==> src/rtl/timer_pkg.sv <==
// timer_pkg -- shared definitions for the timer_ctrl block.
//   TIMER_WIDTH_DEF     : default counter / period width
//   TIMER_PRE_WIDTH_DEF : default prescaler divide-value width
//   timer_state_e       : controller FSM state encoding
package timer_pkg;

  localparam int unsigned TIMER_WIDTH_DEF     = 16;
  localparam int unsigned TIMER_PRE_WIDTH_DEF = 8;

  typedef enum logic [1:0] {
    ST_IDLE  = 2'd0,
    ST_RUN   = 2'd1,
    ST_PAUSE = 2'd2,
    ST_DONE  = 2'd3
  } timer_state_e;

endpackage

==> src/rtl/tc_prescaler.sv <==
// tc_prescaler -- free-running divider producing one tick every div+1
// enabled cycles.
//   clk, rst_n : clock, asynchronous active-low reset
//   en         : advance the divider this cycle (hold when low)
//   clr        : synchronous clear to 0, overrides en
//   div        : terminal divider value (0 = tick every enabled cycle)
//   tick       : high in the cycle whose rising edge completes a division
module tc_prescaler #(
  parameter int unsigned PRE_WIDTH = 8
) (
  input  logic                 clk,
  input  logic                 rst_n,
  input  logic                 en,
  input  logic                 clr,
  input  logic [PRE_WIDTH-1:0] div,
  output logic                 tick
);

  logic [PRE_WIDTH-1:0] cnt_q;
  logic [PRE_WIDTH-1:0] cnt_d;

  // Tick is combinational so the controller can act on the same edge
  // that wraps the divider.
  assign tick = en && (cnt_q == div);

  always_comb begin
    cnt_d = cnt_q;
    if (clr) begin
      cnt_d = '0;
    end else if (en) begin
      cnt_d = (cnt_q == div) ? '0 : cnt_q + 1'b1;
    end
  end

  always_ff @(posedge clk or negedge rst_n) begin
    if (!rst_n) begin
      cnt_q <= '0;
    end else begin
      cnt_q <= cnt_d;
    end
  end

endmodule

==> src/rtl/timer_ctrl.sv <==
// timer_ctrl -- programmable one-shot / periodic timer with prescaler.
//   clk, rst_n   : clock, asynchronous active-low reset
//   cfg_valid    : config offer, accepted when cfg_ready is also high
//   cfg_ready    : high in IDLE or DONE
//   cfg_period   : terminal count value
//   cfg_prescale : tick every cfg_prescale+1 cycles
//   cfg_periodic : 1 = auto-reload, 0 = one-shot
//   start/pause/stop : level commands, priority stop > pause > start
//   count        : current count (registered)
//   busy / done  : RUN-or-PAUSE / DONE status
//   irq          : registered one-cycle terminal-count pulse
module timer_ctrl
  import timer_pkg::*;
#(
  parameter int unsigned WIDTH     = TIMER_WIDTH_DEF,
  parameter int unsigned PRE_WIDTH = TIMER_PRE_WIDTH_DEF
) (
  input  logic                 clk,
  input  logic                 rst_n,
  input  logic                 cfg_valid,
  output logic                 cfg_ready,
  input  logic [WIDTH-1:0]     cfg_period,
  input  logic [PRE_WIDTH-1:0] cfg_prescale,
  input  logic                 cfg_periodic,
  input  logic                 start,
  input  logic                 pause,
  input  logic                 stop,
  output logic [WIDTH-1:0]     count,
  output logic                 busy,
  output logic                 done,
  output logic                 irq
);

  timer_state_e state_q, state_d;

  logic [WIDTH-1:0]     period_q;
  logic [PRE_WIDTH-1:0] prescale_q;
  logic                 periodic_q;
  logic [WIDTH-1:0]     count_q, count_d;
  logic                 irq_q, irq_d;

  // Commands after priority resolution.
  logic stop_cmd, pause_cmd, start_cmd;
  assign stop_cmd  = stop;
  assign pause_cmd = pause & ~stop;
  assign start_cmd = start & ~stop & ~pause;

  logic idle_or_done;
  assign idle_or_done = (state_q == ST_IDLE) || (state_q == ST_DONE);

  logic cfg_fire;
  assign cfg_fire = cfg_valid & cfg_ready;

  // The divider only advances in RUN when no stop/pause is being taken,
  // so a tick coinciding with a pause edge is simply never generated.
  logic presc_en, presc_clr, tick, terminal;
  assign presc_en  = (state_q == ST_RUN) && !stop_cmd && !pause_cmd;
  assign presc_clr = stop_cmd || (start_cmd && idle_or_done);
  assign terminal  = tick && (count_q == period_q);

  tc_prescaler #(
    .PRE_WIDTH(PRE_WIDTH)
  ) u_prescaler (
    .clk  (clk),
    .rst_n(rst_n),
    .en   (presc_en),
    .clr  (presc_clr),
    .div  (prescale_q),
    .tick (tick)
  );

  // FSM: state register
  always_ff @(posedge clk or negedge rst_n) begin
    if (!rst_n) begin
      state_q <= ST_IDLE;
    end else begin
      state_q <= state_d;
    end
  end

  // FSM: next state
  always_comb begin
    state_d = state_q;
    if (stop_cmd) begin
      state_d = ST_IDLE;
    end else begin
      case (state_q)
        ST_IDLE:  if (start_cmd) state_d = ST_RUN;
        ST_RUN: begin
          if (pause_cmd)                    state_d = ST_PAUSE;
          else if (terminal && !periodic_q) state_d = ST_DONE;
        end
        ST_PAUSE: if (start_cmd) state_d = ST_RUN;
        ST_DONE:  if (start_cmd) state_d = ST_RUN;
        default:  state_d = ST_IDLE;
      endcase
    end
  end

  // FSM: outputs
  always_comb begin
    cfg_ready = 1'b0;
    busy      = 1'b0;
    done      = 1'b0;
    case (state_q)
      ST_IDLE:  cfg_ready = 1'b1;
      ST_RUN:   busy      = 1'b1;
      ST_PAUSE: busy      = 1'b1;
      ST_DONE: begin
        cfg_ready = 1'b1;
        done      = 1'b1;
      end
      default:  cfg_ready = 1'b0;
    endcase
  end

  // Count / irq datapath
  always_comb begin
    count_d = count_q;
    irq_d   = 1'b0;
    if (stop_cmd) begin
      count_d = '0;
    end else if (start_cmd && idle_or_done) begin
      count_d = '0;
    end else if (tick) begin
      if (terminal) begin
        irq_d   = 1'b1;
        count_d = periodic_q ? '0 : count_q;
      end else begin
        count_d = count_q + 1'b1;
      end
    end
  end

  always_ff @(posedge clk or negedge rst_n) begin
    if (!rst_n) begin
      count_q <= '0;
      irq_q   <= 1'b0;
    end else begin
      count_q <= count_d;
      irq_q   <= irq_d;
    end
  end

  // Config registers; a transfer never touches count or state.
  always_ff @(posedge clk or negedge rst_n) begin
    if (!rst_n) begin
      period_q   <= '0;
      prescale_q <= '0;
      periodic_q <= 1'b0;
    end else if (cfg_fire) begin
      period_q   <= cfg_period;
      prescale_q <= cfg_prescale;
      periodic_q <= cfg_periodic;
    end
  end

  assign count = count_q;
  assign irq   = irq_q;

endmodule
==> config.mk <==
export PLATFORM = asap7
export DESIGN_NAME = timer_ctrl
export DESIGN_NICKNAME = d
export VERILOG_FILES = /design/src/rtl/timer_pkg.sv /design/src/rtl/tc_prescaler.sv /design/src/rtl/timer_ctrl.sv
export SDC_FILE = /design/constraint.sdc
export NUM_CORES = 1
export LEC_CHECK = 0
export BUFFER_PORTS_ARGS = -buffer_cell BUFx4_ASAP7_75t_R
export CORE_MARGIN = 1.5
export CORE_UTILIZATION = 56
export CORNER = TC
export DETAILED_ROUTE_END_ITERATION = 16
export GPL_TIMING_DRIVEN = 0
export PLACE_DENSITY = 0.84
export SLEW_MARGIN = 10
export SYNTH_ARGS = -nofsm -noshare
export SYNTH_HDL_FRONTEND = slang
export SYNTH_HIERARCHICAL = 1
export SYNTH_MINIMUM_KEEP_SIZE = 0
export SYNTH_SLANG_ARGS = --single-unit
==> constraint.sdc <==
# times in ps, capacitances in fF
create_clock -name clk -period 515 [get_ports clk]
set_input_delay 103 -clock clk [delete_from_list [all_inputs] [get_ports clk]]
set_output_delay 103 -clock clk [all_outputs]
set_load 0.5 [all_outputs]
### Yosys cells after proc, flatten, opt, wreduce, memory -nomap -nowiden

Cells that the tools add are included.

| word-level totals | value |
|---|---|
| register bits | 52 |
| input port bits | 31 |
| output and inout port bits | 20 |
| logic and storage cells | 62 |

| cells by class | value |
|---|---|
| add/sub/neg operators | 2 |
| equality and inequality tests | 8 |
| multiplexer cells | 20 |
| bitwise logic cells | 6 |
| reduce and logical (&&, ||, !) cells | 19 |

Operators by type and width:

| kind | count |
|---|---|
| $mux W16 | 5 |
| $mux W8 | 3 |
| $add A16 B1 Y16 const B | 1 |
| $eq A16 B16 Y1 | 1 |
| $add A8 B1 Y8 const B | 1 |
| $eq A8 B8 Y1 | 1 |
| $mux W2 | 4 |
| $ne A4 B3 Y1 const B | 2 |
| $mux W1 | 7 |
| $logic_and A1 B1 Y1 | 6 |
| $and A1 B1 Y1 | 4 |
| $eq A2 B2 Y1 const B | 2 |
| $pmux W2 S2 | 1 |
| $reduce_and A2 Y1 | 2 |
| $reduce_or A2 Y1 | 2 |
| $logic_not A1 Y1 | 3 |
| $ne A3 B1 Y1 const B | 1 |
| $reduce_bool A3 Y1 | 1 |
| $reduce_or A3 Y1 | 1 |
| $eq A2 B1 Y1 const B | 1 |
| $logic_not A2 Y1 | 1 |
| $logic_or A1 B1 Y1 | 2 |
| $not A1 Y1 | 2 |
| $reduce_bool A2 Y1 | 1 |

### Depth between registers and ports, before layout

Gate-level depths: netlist (run 1).

| depth | value |
|---|---|
| depth after elaboration | 11 |
| gate-level depth with buffers | 13 |
| depth with buffers taken out | 10 |

### Cells and area by module

Netlist (run 1), hierarchy kept.

Modules (own cells, without submodules):

| module | times used | cells each | area each (sq um) |
|---|---|---|---|
| timer_ctrl | 1 | 253 | 36.771 |
| tc_prescaler | 1 | 60 | 9.200 |

### Least setup slack after synthesis (run 1)

OpenSTA, ideal clock, no wires.

| path | value |
|---|---|
| path type | input to register |
| from | input port pause |
| to | register count_q[12], in the netlist count[12] |
| library setup time | 20.5 ps |
| data arrival time | 479.2 ps |
| data required time | 494.5 ps |
| slack | 15.3 ps |
| cell stages on the path | 12 |
| buffers on the path | 3 |
| cells stage by stage | INVx1 -> AND4x1 -> AND3x1 -> BUFx6f -> BUFx2 -> INVx1 -> AO21x1 -> OR5x1 -> OR5x1 -> AOI21x1 -> BUFx6f -> AO221x2 |

| between the ends | value |
|---|---|
| word-level cells in the longest chain between the ends | 9 |

RTL lines:

| element | line | text |
|---|---|---|
| from (decl) | timer_ctrl.sv:26 | `input logic pause,` |
| $and A1 B1 Y1 (*) | timer_ctrl.sv:45 | `assign pause_cmd = pause & ~stop;` |
| $logic_not A1 Y1 (*) | timer_ctrl.sv:57 | `assign presc_en = (state_q == ST_RUN) && !stop_cmd && !pause_cmd;` |
| $logic_and A1 B1 Y1 (*) | timer_ctrl.sv:57 |  |
| net presc_en | timer_ctrl.sv:56 | `logic presc_en, presc_clr, tick, terminal;` |
| $logic_and A1 B1 Y1 (*) | tc_prescaler.sv:24 | `assign tick = en && (cnt_q == div);` |
| net tick | timer_ctrl.sv:56 |  |
| $logic_and A1 B1 Y1 | timer_ctrl.sv:59 | `assign terminal = tick && (count_q == period_q);` |
| $mux W16 | timer_ctrl.sv:126 | `if (terminal) begin` |
| $mux W16 | timer_ctrl.sv:125 | `end else if (tick) begin` |
| $mux W16 | timer_ctrl.sv:123 | `end else if (start_cmd && idle_or_done) begin` |
| $mux W16 | timer_ctrl.sv:121 | `if (stop_cmd) begin` |
| to (signal assigned) | timer_ctrl.sv:140 | `count_q <= count_d;` |
| to (decl) | timer_ctrl.sv:39 | `logic [WIDTH-1:0] count_q, count_d;` |

Mark *: on every way through the listed nets, which the timed path passes. The rest lies on a longest branch. The select of a mux whose other input is x is not followed.
A chain may end at the register's enable or synchronous reset.

### Worst setup path in the final report (run 1)

| path | value |
|---|---|
| from | register u_prescaler.cnt_q[6] |
| to | register count_q[12], in the netlist count[12] |

| between the ends | value |
|---|---|
| word-level cells in the longest chain between the ends | 7 |

RTL lines:

| element | line | text |
|---|---|---|
| from (decl) | tc_prescaler.sv:19 | `logic [PRE_WIDTH-1:0] cnt_q;` |
| from (signal assigned) | tc_prescaler.sv:39 | `cnt_q <= cnt_d;` |
| $eq A8 B8 Y1 (*) | tc_prescaler.sv:24 |  |
| $logic_and A1 B1 Y1 (*) | tc_prescaler.sv:24 |  |
| net tick | timer_ctrl.sv:56 |  |
| $logic_and A1 B1 Y1 | timer_ctrl.sv:59 |  |
| $mux W16 | timer_ctrl.sv:126 |  |
| $mux W16 | timer_ctrl.sv:125 |  |
| $mux W16 | timer_ctrl.sv:123 |  |
| $mux W16 | timer_ctrl.sv:121 |  |

Marks and branches as above.

==> metrics.txt, run 1 <==
post-DP HPWL=692 um; clk buf depth=2; TritonCTS buffer count=5; Post-synth ARST share=100%; vias in the first global route=3,033; Crit. End Element=register; Post-synth top cells=DFFASRHQNx1 (52), INVx1 (42), NOR2x1 (36), AO21x1 (34), XOR2x2 (15); hold path endpoint=state_q[0]$_DFFE_PN0P_; final hold violation count=0; WS Path Type=reg -> reg; share of cells above drive strength 1=31.8%; Lkg Pwr=41.7 nW; PwrDens=4450 mW/mm^2; I/O Buffers=50; Util after Layout=70.3%; max-cap violations=0; critical path cell sequence=XOR2x2, AND4x2, AND3x1, BUFx6f, BUFx2, INVx1, AO21x1, OR5x1, OR5x1, AOI21x1, BUFx6f, AO221x2; Yosys top cell by area=DFFASRHQNx1; vias per std cell=6.61; Die Area=145 um^2; Pre-Repair DR Iteration Count=4; Worst Path Buf+Inv=4; Max IR drop VDD=1660 uV; hold path depth=2; Post-Syn Instances=313; Reg clk slew, reported paths=53 ps; Final Cycle Share=96.9%; top cells by area, synth=DFFASRHQNx1 (43%), NOR2x1 (6.9%), AO21x1 (6.5%), XOR2x2 (5.2%), INVx1 (4.0%); pin count of the biggest net entering global routing=53; max-slew violations=0; sequential share of the synthesized area=42.9%; Detailed Route Iter0 Violations=90; Post-synth top flop=DFFASRHQNx1; Final Setup Violations=0; DR vias=3,266; Total Wirelength=900 um; R2R cell count=12; worst min-delay path category=in -> reg; Die W=12.1 um; top-count cell post-synth=DFFASRHQNx1; core region area=about 80 um^2; root buffer cell=BUFx2; Tot Pwr=~0.00025 W; Startpoint Class=register; Routed M3 length=around 450 um; # clock sinks=52; Worst Tran Pin Value=139 ps; post-route ant nets=0; # DRC=0; Max Freq=2.00 GHz; slowest stage delay, CP=83 ps; Slew HR=approximately 57%; number of I/O pins=51; Inserted Diodes=0; Worst Hold Launch=stop; GR Util All Layers=7.53%; Worst R2R End=count[12]$_DFFE_PN0P_; M4 routed WL=between 80 and 90 um; WL/cell=1.82 um; Fin Hold WS=50.5 ps; Yosys Warn Count=33; Die Y=roughly 12 um; unrepaired setup endpoints after global routing=no; Seq cells post-synth=52; count of cell types in the netlist=40; post-layout min period=499 ps; status=completed; r2r setup slk=16 ps; first-pass GRT wire length=1460 um; synth-to-layout area growth=22.9%; Initial Utilization=57.2%; R2R Path Start=u_prescaler/cnt_q[6]$_DFFE_PN0P_; critical path arrival=547 ps; slowest CP cell=DFFASRHQNx1; row count=33; M2 Wirelength=338 um; required time at the worst-slack endpoint=563 ps; CTS tree=built; Worst-Skew Late Latency=63 ps; Syn Area/Cell=about 0.15 um^2; total grt overflow=0; nets=458; GPL Wtd Cong=roughly 0.55; CP Max Fanout=10; crit-path leading delay family=simple AND/OR/NAND/NOR gates; Synth top area share=between 40 and 50%; Mapped Area=46.0 um^2; Worst Skew=7.72 ps; H-tree depth=2
[layer usage]
metal | part of all wire (%) | global-route usage [%]
M7 | 0 | 0
M2 | 38 | 17.5
M6 | 0 | 0
M3 | 50 | 15.3
M5 | 2.6 | 1.70
M4 | 9.8 | 2.11
[sequential cells by signal (all words and copies together) (netlist names)]
signal / count
irq: 1
prescale_q: 8
state_q: 2
periodic_q: 1
period_q: 16
u_prescaler/cnt_q: 8
count: 16
[how the worst max path moves through the flow]
stage               cells after the start  slack, ps                        startpoint                     to
finish                                 12         16  u_prescaler/cnt_q[6]$_DFFE_PN0P_  count[12]$_DFFE_PN0P_
global route                           12          3  u_prescaler/cnt_q[6]$_DFFE_PN0P_  count[12]$_DFFE_PN0P_
CTS                                    12          9  u_prescaler/cnt_q[6]$_DFFE_PN0P_  count[12]$_DFFE_PN0P_
detailed placement                     13        -49                             pause  count[12]$_DFFE_PN0P_
global placement                       13        -45                             pause  count[12]$_DFFE_PN0P_
floorplan                              12         15                             pause  count[12]$_DFFE_PN0P_
[cell families (layout without fill, tap and decap cells)]
group,after synthesis,count (layout),share of synthesized area (%)
simple gates,104,104,21.9
compound gates,75,75,20.2
buf+inv,59,124,7.45
flops,52,52,42.9
xor+xnor,21,21,7.39
other cells,2,52,0.190
[per-stage QoR]
| stage | worst slack, ps | instance area (um^2) | setup TNS [ps] | std cells |
|---|---|---|---|---|
| 6_report | 15.9 | 56.5 | 0 | 494 |
| 5_1_grt | 2.83 | 56.5 | 0 | 494 |
| 4_1_cts | 8.56 | 56.2 | 0 | 491 |
| 3_5_place_dp | -48.7 | 55.2 | -509 | 479 |
| 3_3_place_gp | -44.6 | 55.2 | -454 | 479 |
| 2_1_floorplan | 15.3 | 48.2 | 0 | 363 |
[worst reg2reg max path: stages, from the launching register on]
cell and delay [ps]:
DFFASRHQNx1 83, XOR2x2 41, AND4x2 41, AND3x1 30, BUFx6f 22, BUFx2 34, INVx1 20, AO21x1 28
OR5x1 43, OR5x1 54, AOI21x1 26, BUFx6f 29, AO221x2 34
[area by class of cell]
cell class	count	area, um^2
plain buffers	15	1.46
clock buffers	5	0.365
clock inverters	3	0.335
fillers	423	23.9
inverters	44	1.97
multi-input cells	200	22.7
flip-flops and latches	52	19.7
well taps	66	1.92
tie cells	52	2.27
repair buffers	57	5.72
[power by group]
| part | internal [W] | switching, W | total, W |
|---|---|---|---|
| logic | 0.0000421 | 0.0000376 | 0.0000797 |
| registers | 0.000101 | 0.0000129 | 0.000114 |
| clock network | 0.0000144 | 0.0000437 | 0.0000581 |
[cells in the final DEF, fill, tap and decap left out, types with 5 or more instances in the layout]
master,n
DFFASRHQNx1,52
TIEHIx1,52
BUFx4,50
INVx1,42
NOR2x1,36
AO21x1,34
BUFx2,15
XOR2x2,15
OR3x1,9
AND3x1,8
AND4x1,8
OR4x1,8
AO211x2,7
BUFx3,7
OR2x2,6
AND5x1,6
BUFx6f,5
OR5x1,5
AOI21x1,5
AND2x2,5
OAI21x1,5
[what timing repair did]
item,CTS,global route
endpoints found under the setup margin,9,9
setup buffers,4,3
hold buffers,0,0
gates resized for setup,0,0
pin swaps,1,1
(Power assumes the default switching activity.)
==> run 2: changes to the inputs <==
Settings changed: SYNTH_HIERARCHICAL 1 to unset, SYNTH_MINIMUM_KEEP_SIZE 0 to unset.
==> run 2 against run 1 <==
  * Clock skew decreased by 1.4 ps
  * Final cell count down 7.7%
  * Sequential cell count stayed put
  * Largest cell class unchanged
  * Clock power shrank 16%
  * Critical endpoint is now count[15]$_DFFE_PN0P_
  * Total power decreased by 22%
  * Global-route usage down 0.27 points
  * Critical path type unchanged
==> metrics.txt, run 2 <==
status=completed; Post-Syn Instances=286; core region area=72.3 um^2; dpl ws=160 ps; count of cell types in the netlist=29; Final Setup Violations=0; WS Path Type=reg -> reg; Finished Layout Cells=456; largest family of logic cells by synthesized area=simple AND/OR/NAND/NOR gates; synth-to-layout area growth=23.0%; max-slew violations=0; post-synthesis simple-gate area fraction=21.2%; Max IR drop VDD=1200 uV; unrepaired setup endpoints after global routing=no; Routed M3 length=360 um; top-count cell post-synth=DFFASRHQNx1; Post-synth ARST share=100%; slowest stage delay, CP=91 ps; TritonCTS buffer count=5; worst min-delay path category=in -> async; Startpoint Class=register; DR vias=3,004; post-route ant nets=0; Post-synth top cells=DFFASRHQNx1 (52), AO21x1 (51), NOR2x1 (33), INVx1 (28), XNOR2x2 (16); Worst-Skew Late Latency=roughly 58 ps; Syn Area/Cell=0.147 um^2; most frequent cells in the layout=DFFASRHQNx1 (52), TIEHIx1 (52), AO21x1 (51); R2R cell count=6; root buffer cell=BUFx2; GPL Wtd Cong=0.536; Pre-Repair DR Iteration Count=3; clk buf depth=2; adder-cell share of the synthesized area=0.312%; nets=425; Setup WS post-layout=152 ps; post-synthesis xor/xnor area fraction=between 10% and 20%; R2R Path Start=count[0]$_DFFE_PN0P_; setup_tns=0 ps; Die W=11.7 um; number of I/O pins=51; Reg clk slew, reported paths=45 ps; Yosys Warn Count=1; PwrDens=3820 mW/mm^2; Initial Utilization=58.1%; r2r setup slk=about 150 ps; top cells by area, synth=DFFASRHQNx1 (47%), AO21x1 (11%), NOR2x1 (6.9%), XNOR2x2 (6.1%), XOR2x2 (4.2%); slowest CP cell=DFFASRHQNx1; row count=31; Yosys top cell by area=DFFASRHQNx1; Total Wirelength=approximately 790 um; # DRC=0; Inserted Diodes=0; Slew HR=58.8%; Max Freq=roughly 2.8 GHz; sequential share of the synthesized area=a little under half; Seq cells post-synth=52; Die Area=136 um^2; complex-gate fraction of the synthesized area=16.4%; share of cells above drive strength 1=29.4%; # clock sinks=52; CTS tree=built; Cells after DPL=about 450; Crit. End Element=register; setup bufs post-CTS=0; post-DP HPWL=623 um; post-layout min period=approximately 360 ps; H-tree depth=2; pin count of the biggest net entering global routing=53; required time at the worst-slack endpoint=between 500 and 600 ps; vias in the first global route=2,731; M2 Wirelength=316 um; final hold violation count=0; first-pass GRT wire length=1310 um; Detailed Route Iter0 Violations=79; Crit path top cell by count=OR4x1; critical path cell sequence=OR4x1, OR5x1, OR4x1, INVx1, AND5x1, AO21x2; Lkg Pwr=36.2 nW; vias per std cell=6.59; # hold bufs at CTS=0; GR Util All Layers=7.26%; I/O Buffers=50; Fin Hold WS=57.4 ps; post-cts gate resize count=0; CP Max Fanout=7; DR top layer=M5; Synth top area share=46.9%; Worst Tran Pin Value=132 ps; Die Y=11.7 um; critical path arrival=406 ps; WL/cell=1.72 um; total grt overflow=0; Mapped Area=42.0 um^2; Worst Skew=6.28 ps; M4 routed WL=80 um; Final Cycle Share=a little over two thirds; max-cap violations=0; Worst R2R End=count[15]$_DFFE_PN0P_; Post-synth top flop=DFFASRHQNx1
run 2: cell types whose count changed after synthesis, sizes merged, moves of 4 or more:
cell / previous run / this run
XOR2: 17 / 11
AND3: 8 / 14
INV: 44 / 28
AOI21: 5 / 1
NOR3: 4 / 0
BUF: 15 / 10
OR5: 5 / 1
XNOR2: 4 / 16
AO21: 35 / 52
AO211: 7 / 0
run 2: per-layer routing:
metal | vias to the layer above | GRT usage [%]
M1 | 1135 | -
M2 | 1633 | 17.3
M3 | 213 | 13.7
M4 | 23 | 2.26
M5 | 0 | 2.33
M6 | 0 | 0
M7 | - | 0
run 2: cell type report:
cell class | count | area [um^2]
Timing Repair Buffer | 50 | 5.10
Buffer | 10 | 0.758
Clock buffer | 5 | 0.365
Clock inverter | 2 | 0.146
Inverter | 28 | 1.22
Sequential cell | 52 | 19.7
Fill cell | 399 | 20.6
Multi-Input combinational cell | 195 | 20.3
Tie cell | 52 | 2.27
Tap cell | 62 | 1.81
run 2: worst max path at each step:
stage | from | cells past startpoint | end
after floorplan | count[0]$_DFFE_PN0P_ | 6 | count[15]$_DFFE_PN0P_
after global placement | pause | 8 | count[14]$_DFFE_PN0P_
after detailed placement | pause | 8 | count[14]$_DFFE_PN0P_
after CTS | count[0]$_DFFE_PN0P_ | 6 | count[15]$_DFFE_PN0P_
after global routing | count[0]$_DFFE_PN0P_ | 6 | count[15]$_DFFE_PN0P_
final | count[0]$_DFFE_PN0P_ | 6 | count[15]$_DFFE_PN0P_
run 2: worst max-delay path, delay by kind of cell (launching register included):
kind            cells  cell delay (ps)
flops               1               91
buf+inv             1               20
compound gates      1               18
simple gates        4              218
run 2: logic make-up (layout without fill, tap and decap cells):
group | Yosys count | count (layout)
AO/OA/AOI/OAI | 70 | 70
XOR/XNOR | 27 | 27
adder cells (fa/ha/maj) | 1 | 1
buffers and inverters | 38 | 95
flip-flops | 52 | 52
other | 1 | 52
AND/OR/NAND/NOR | 97 | 97
run 2: where the power goes:
| part | total (W) | internal [W] | switching, W |
|---|---|---|---|
| registers | 0.0000969 | 0.0000890 | 0.00000789 |
| clock network | 0.0000487 | 0.0000117 | 0.0000370 |
| logic | 0.0000518 | 0.0000290 | 0.0000228 |
run 2: per-stage QoR:
step | total power, W | util (%) | cell area (um^2)
global placement | 0.000151 | 70.7 | 51.2
finish | 0.000197 | 71.5 | 51.7
floorplan | 0.000138 | - | 44.3
CTS | 0.000198 | 71.5 | 51.7
detailed placement | 0.000152 | 70.7 | 51.2
global route | 0.000204 | 71.5 | 51.7
==> run 3: changes to the inputs <==
Clock period 515 ps to 336 ps, I/O delays scaled along.
==> run 3 against run 2 <==
  * Total power rose by 54%
  * Routed wire length rose by 3.4%
  * Cell area rose by 2.3%
  * Clock power rose by 54%
  * Critical path depth did not move
  * Maximum frequency rose by 8.9%
  * Sequential cell count did not move
  * Via count rose by 1.6%
  * Sequential share of layout area fell by 0.85 points
  * Setup slack got worse by 150 ps
  * Highest routed layer unchanged
==> metrics.txt, run 3 (same netlist as run 2, synthesis figures left out) <==
Total Wirelength=812 um; nets=between 400 and 500; Critical path origin=count[2]$_DFFE_PN0P_; Tot Pwr=0.000304 W; Setup WS post-layout=2.70 ps; DR vias=3,052; share of cells above drive strength 1=31.9%; CP Max Fanout=5; R2R Path Start=count[2]$_DFFE_PN0P_; # clock sinks=52; M2 Wirelength=309 um; post-DP HPWL=623 um; I/O Buffers=50; Placed Area=about 50 um^2; required time at the worst-slack endpoint=379 ps; Max Freq=3.00 GHz; dpl ws=-16.0 ps; Die Y=11.7 um; Max IR drop VDD=1820 uV; Inserted Diodes=0; Worst-Skew Late Latency=58 ps; Final Cycle Share=99.2%; row count=31; Worst Path Buf+Inv=1; Crit path depth=6; Detailed Route Iter0 Violations=108; R2R cell count=6; WL/cell=about 1.7 um; core region area=about 72 um^2; root buffer cell=BUFx2; clk buf depth=2; worst min-delay path category=in -> async; Initial Utilization=58.1%; CTS tree=built; WS Path Type=reg -> reg; M4 routed WL=a little under 100 um; Die W=11.7 um; fin area=52.9 um^2; Routed M3 length=between 300 and 400 um; # DRC=0; Finished Layout Cells=469; Reg clk slew, reported paths=47 ps; post-route ant nets=0; critical path arrival=376 ps; GPL Wtd Cong=0.536; crit-path leading delay family=simple AND/OR/NAND/NOR gates; vias per std cell=6.51; number of I/O pins=51; Worst R2R End=count[15]$_DFFE_PN0P_; H-tree depth=2; total grt overflow=0; Slew HR=a little over 60%; Startpoint Class=register; pin count of the biggest net entering global routing=53; Worst Skew=6.23 ps; PwrDens=5750 mW/mm^2; slowest stage delay, CP=74 ps; first-pass GRT wire length=roughly 1300 um; critical path cell sequence=OR4x1, OR5x1, OR4x1, INVx2, AND5x1, AO21x2; vias in the first global route=about 2,800; Final Setup Violations=0; TritonCTS buffer count=5; synth-to-layout area growth=25.8%; Crit. End Element=register; max-slew violations=0; GR Util All Layers=under 10%; slowest CP cell=DFFASRHQNx1; post-layout min period=333 ps; final hold violation count=0; most frequent cells in the layout=DFFASRHQNx1 (52), TIEHIx1 (52), AO21x1 (51); Crit path top cell by count=OR4x1; status=completed; Cells after DPL=449; Fin Hold WS=24.3 ps; max-cap violations=0; Pre-Repair DR Iteration Count=3; Worst Tran Pin Value=124 ps; Die Area=136 um^2; Lkg Pwr=between 30 and 40 nW; r2r setup slk=3 ps
## run 3: cell count changes in the layout (fill, tap and decap cells not counted)
| cell | previous run | this run |
|---|---|---|
| BUFx3 | 2 | 17 |
| BUFx2 | 13 | 11 |
| INVx1 | 28 | 27 |
| INVx2 | 0 | 1 |
## run 3: area by class of cell
| cell class | count | area, um^2 |
|---|---|---|
| Clock buffer | 5 | 0.365 |
| Tie cell | 52 | 2.27 |
| Buffer | 10 | 0.787 |
| Fill cell | 386 | 19.5 |
| Multi-Input combinational cell | 195 | 20.3 |
| Inverter | 28 | 1.24 |
| Timing Repair Buffer | 63 | 6.24 |
| Clock inverter | 2 | 0.146 |
| Sequential cell | 52 | 19.7 |
| Tap cell | 62 | 1.81 |
## run 3: through the flow
step                      TNS (ps)  utilization (%)
final                            0             73.1
after floorplan                  0                -
after global placement       -20.2             70.7
after detailed placement     -24.7             70.7
after global routing         -2.03             73.1
after CTS                        0             72.3
## run 3: timing repair
action | in CTS | in global routing
setup endpoints to repair | 3 | 11
setup buffers | 7 | 6
pin swaps | 1 | 4
hold buffers | 0 | 0
gates resized for setup | 0 | 3
## run 3: power by group
group	internal (W)	total [W]	switching, W	leakage [nW]
sequential	0.000136	0.000148	0.0000118	8.12
combinational	0.0000448	0.0000804	0.0000355	30.4
clock	0.0000180	0.0000752	0.0000573	0.495
total	0.000199	0.000304	0.000105	39.0
## run 3: layer usage
layer  track usage [%]  vias up  part of all wire, %
M1                   -     1161                    -
M2                17.5     1645                   38
M3                13.9      225                   46
M4                2.59       21                   12
M5                2.33        0                  3.3
M6                   0        0                    0
M7                   0        -                    0
## run 3: worst max path at each step
stage	to	slack, ps
3_3_place_gp	count[15]$_DFFE_PN0P_	-15
2_1_floorplan	count[15]$_DFFE_PN0P_	0.1
5_1_grt	count[15]$_DFFE_PN0P_	-2
6_report	count[15]$_DFFE_PN0P_	3
4_1_cts	count[13]$_DFFE_PN0P_	2
3_5_place_dp	count[15]$_DFFE_PN0P_	-16
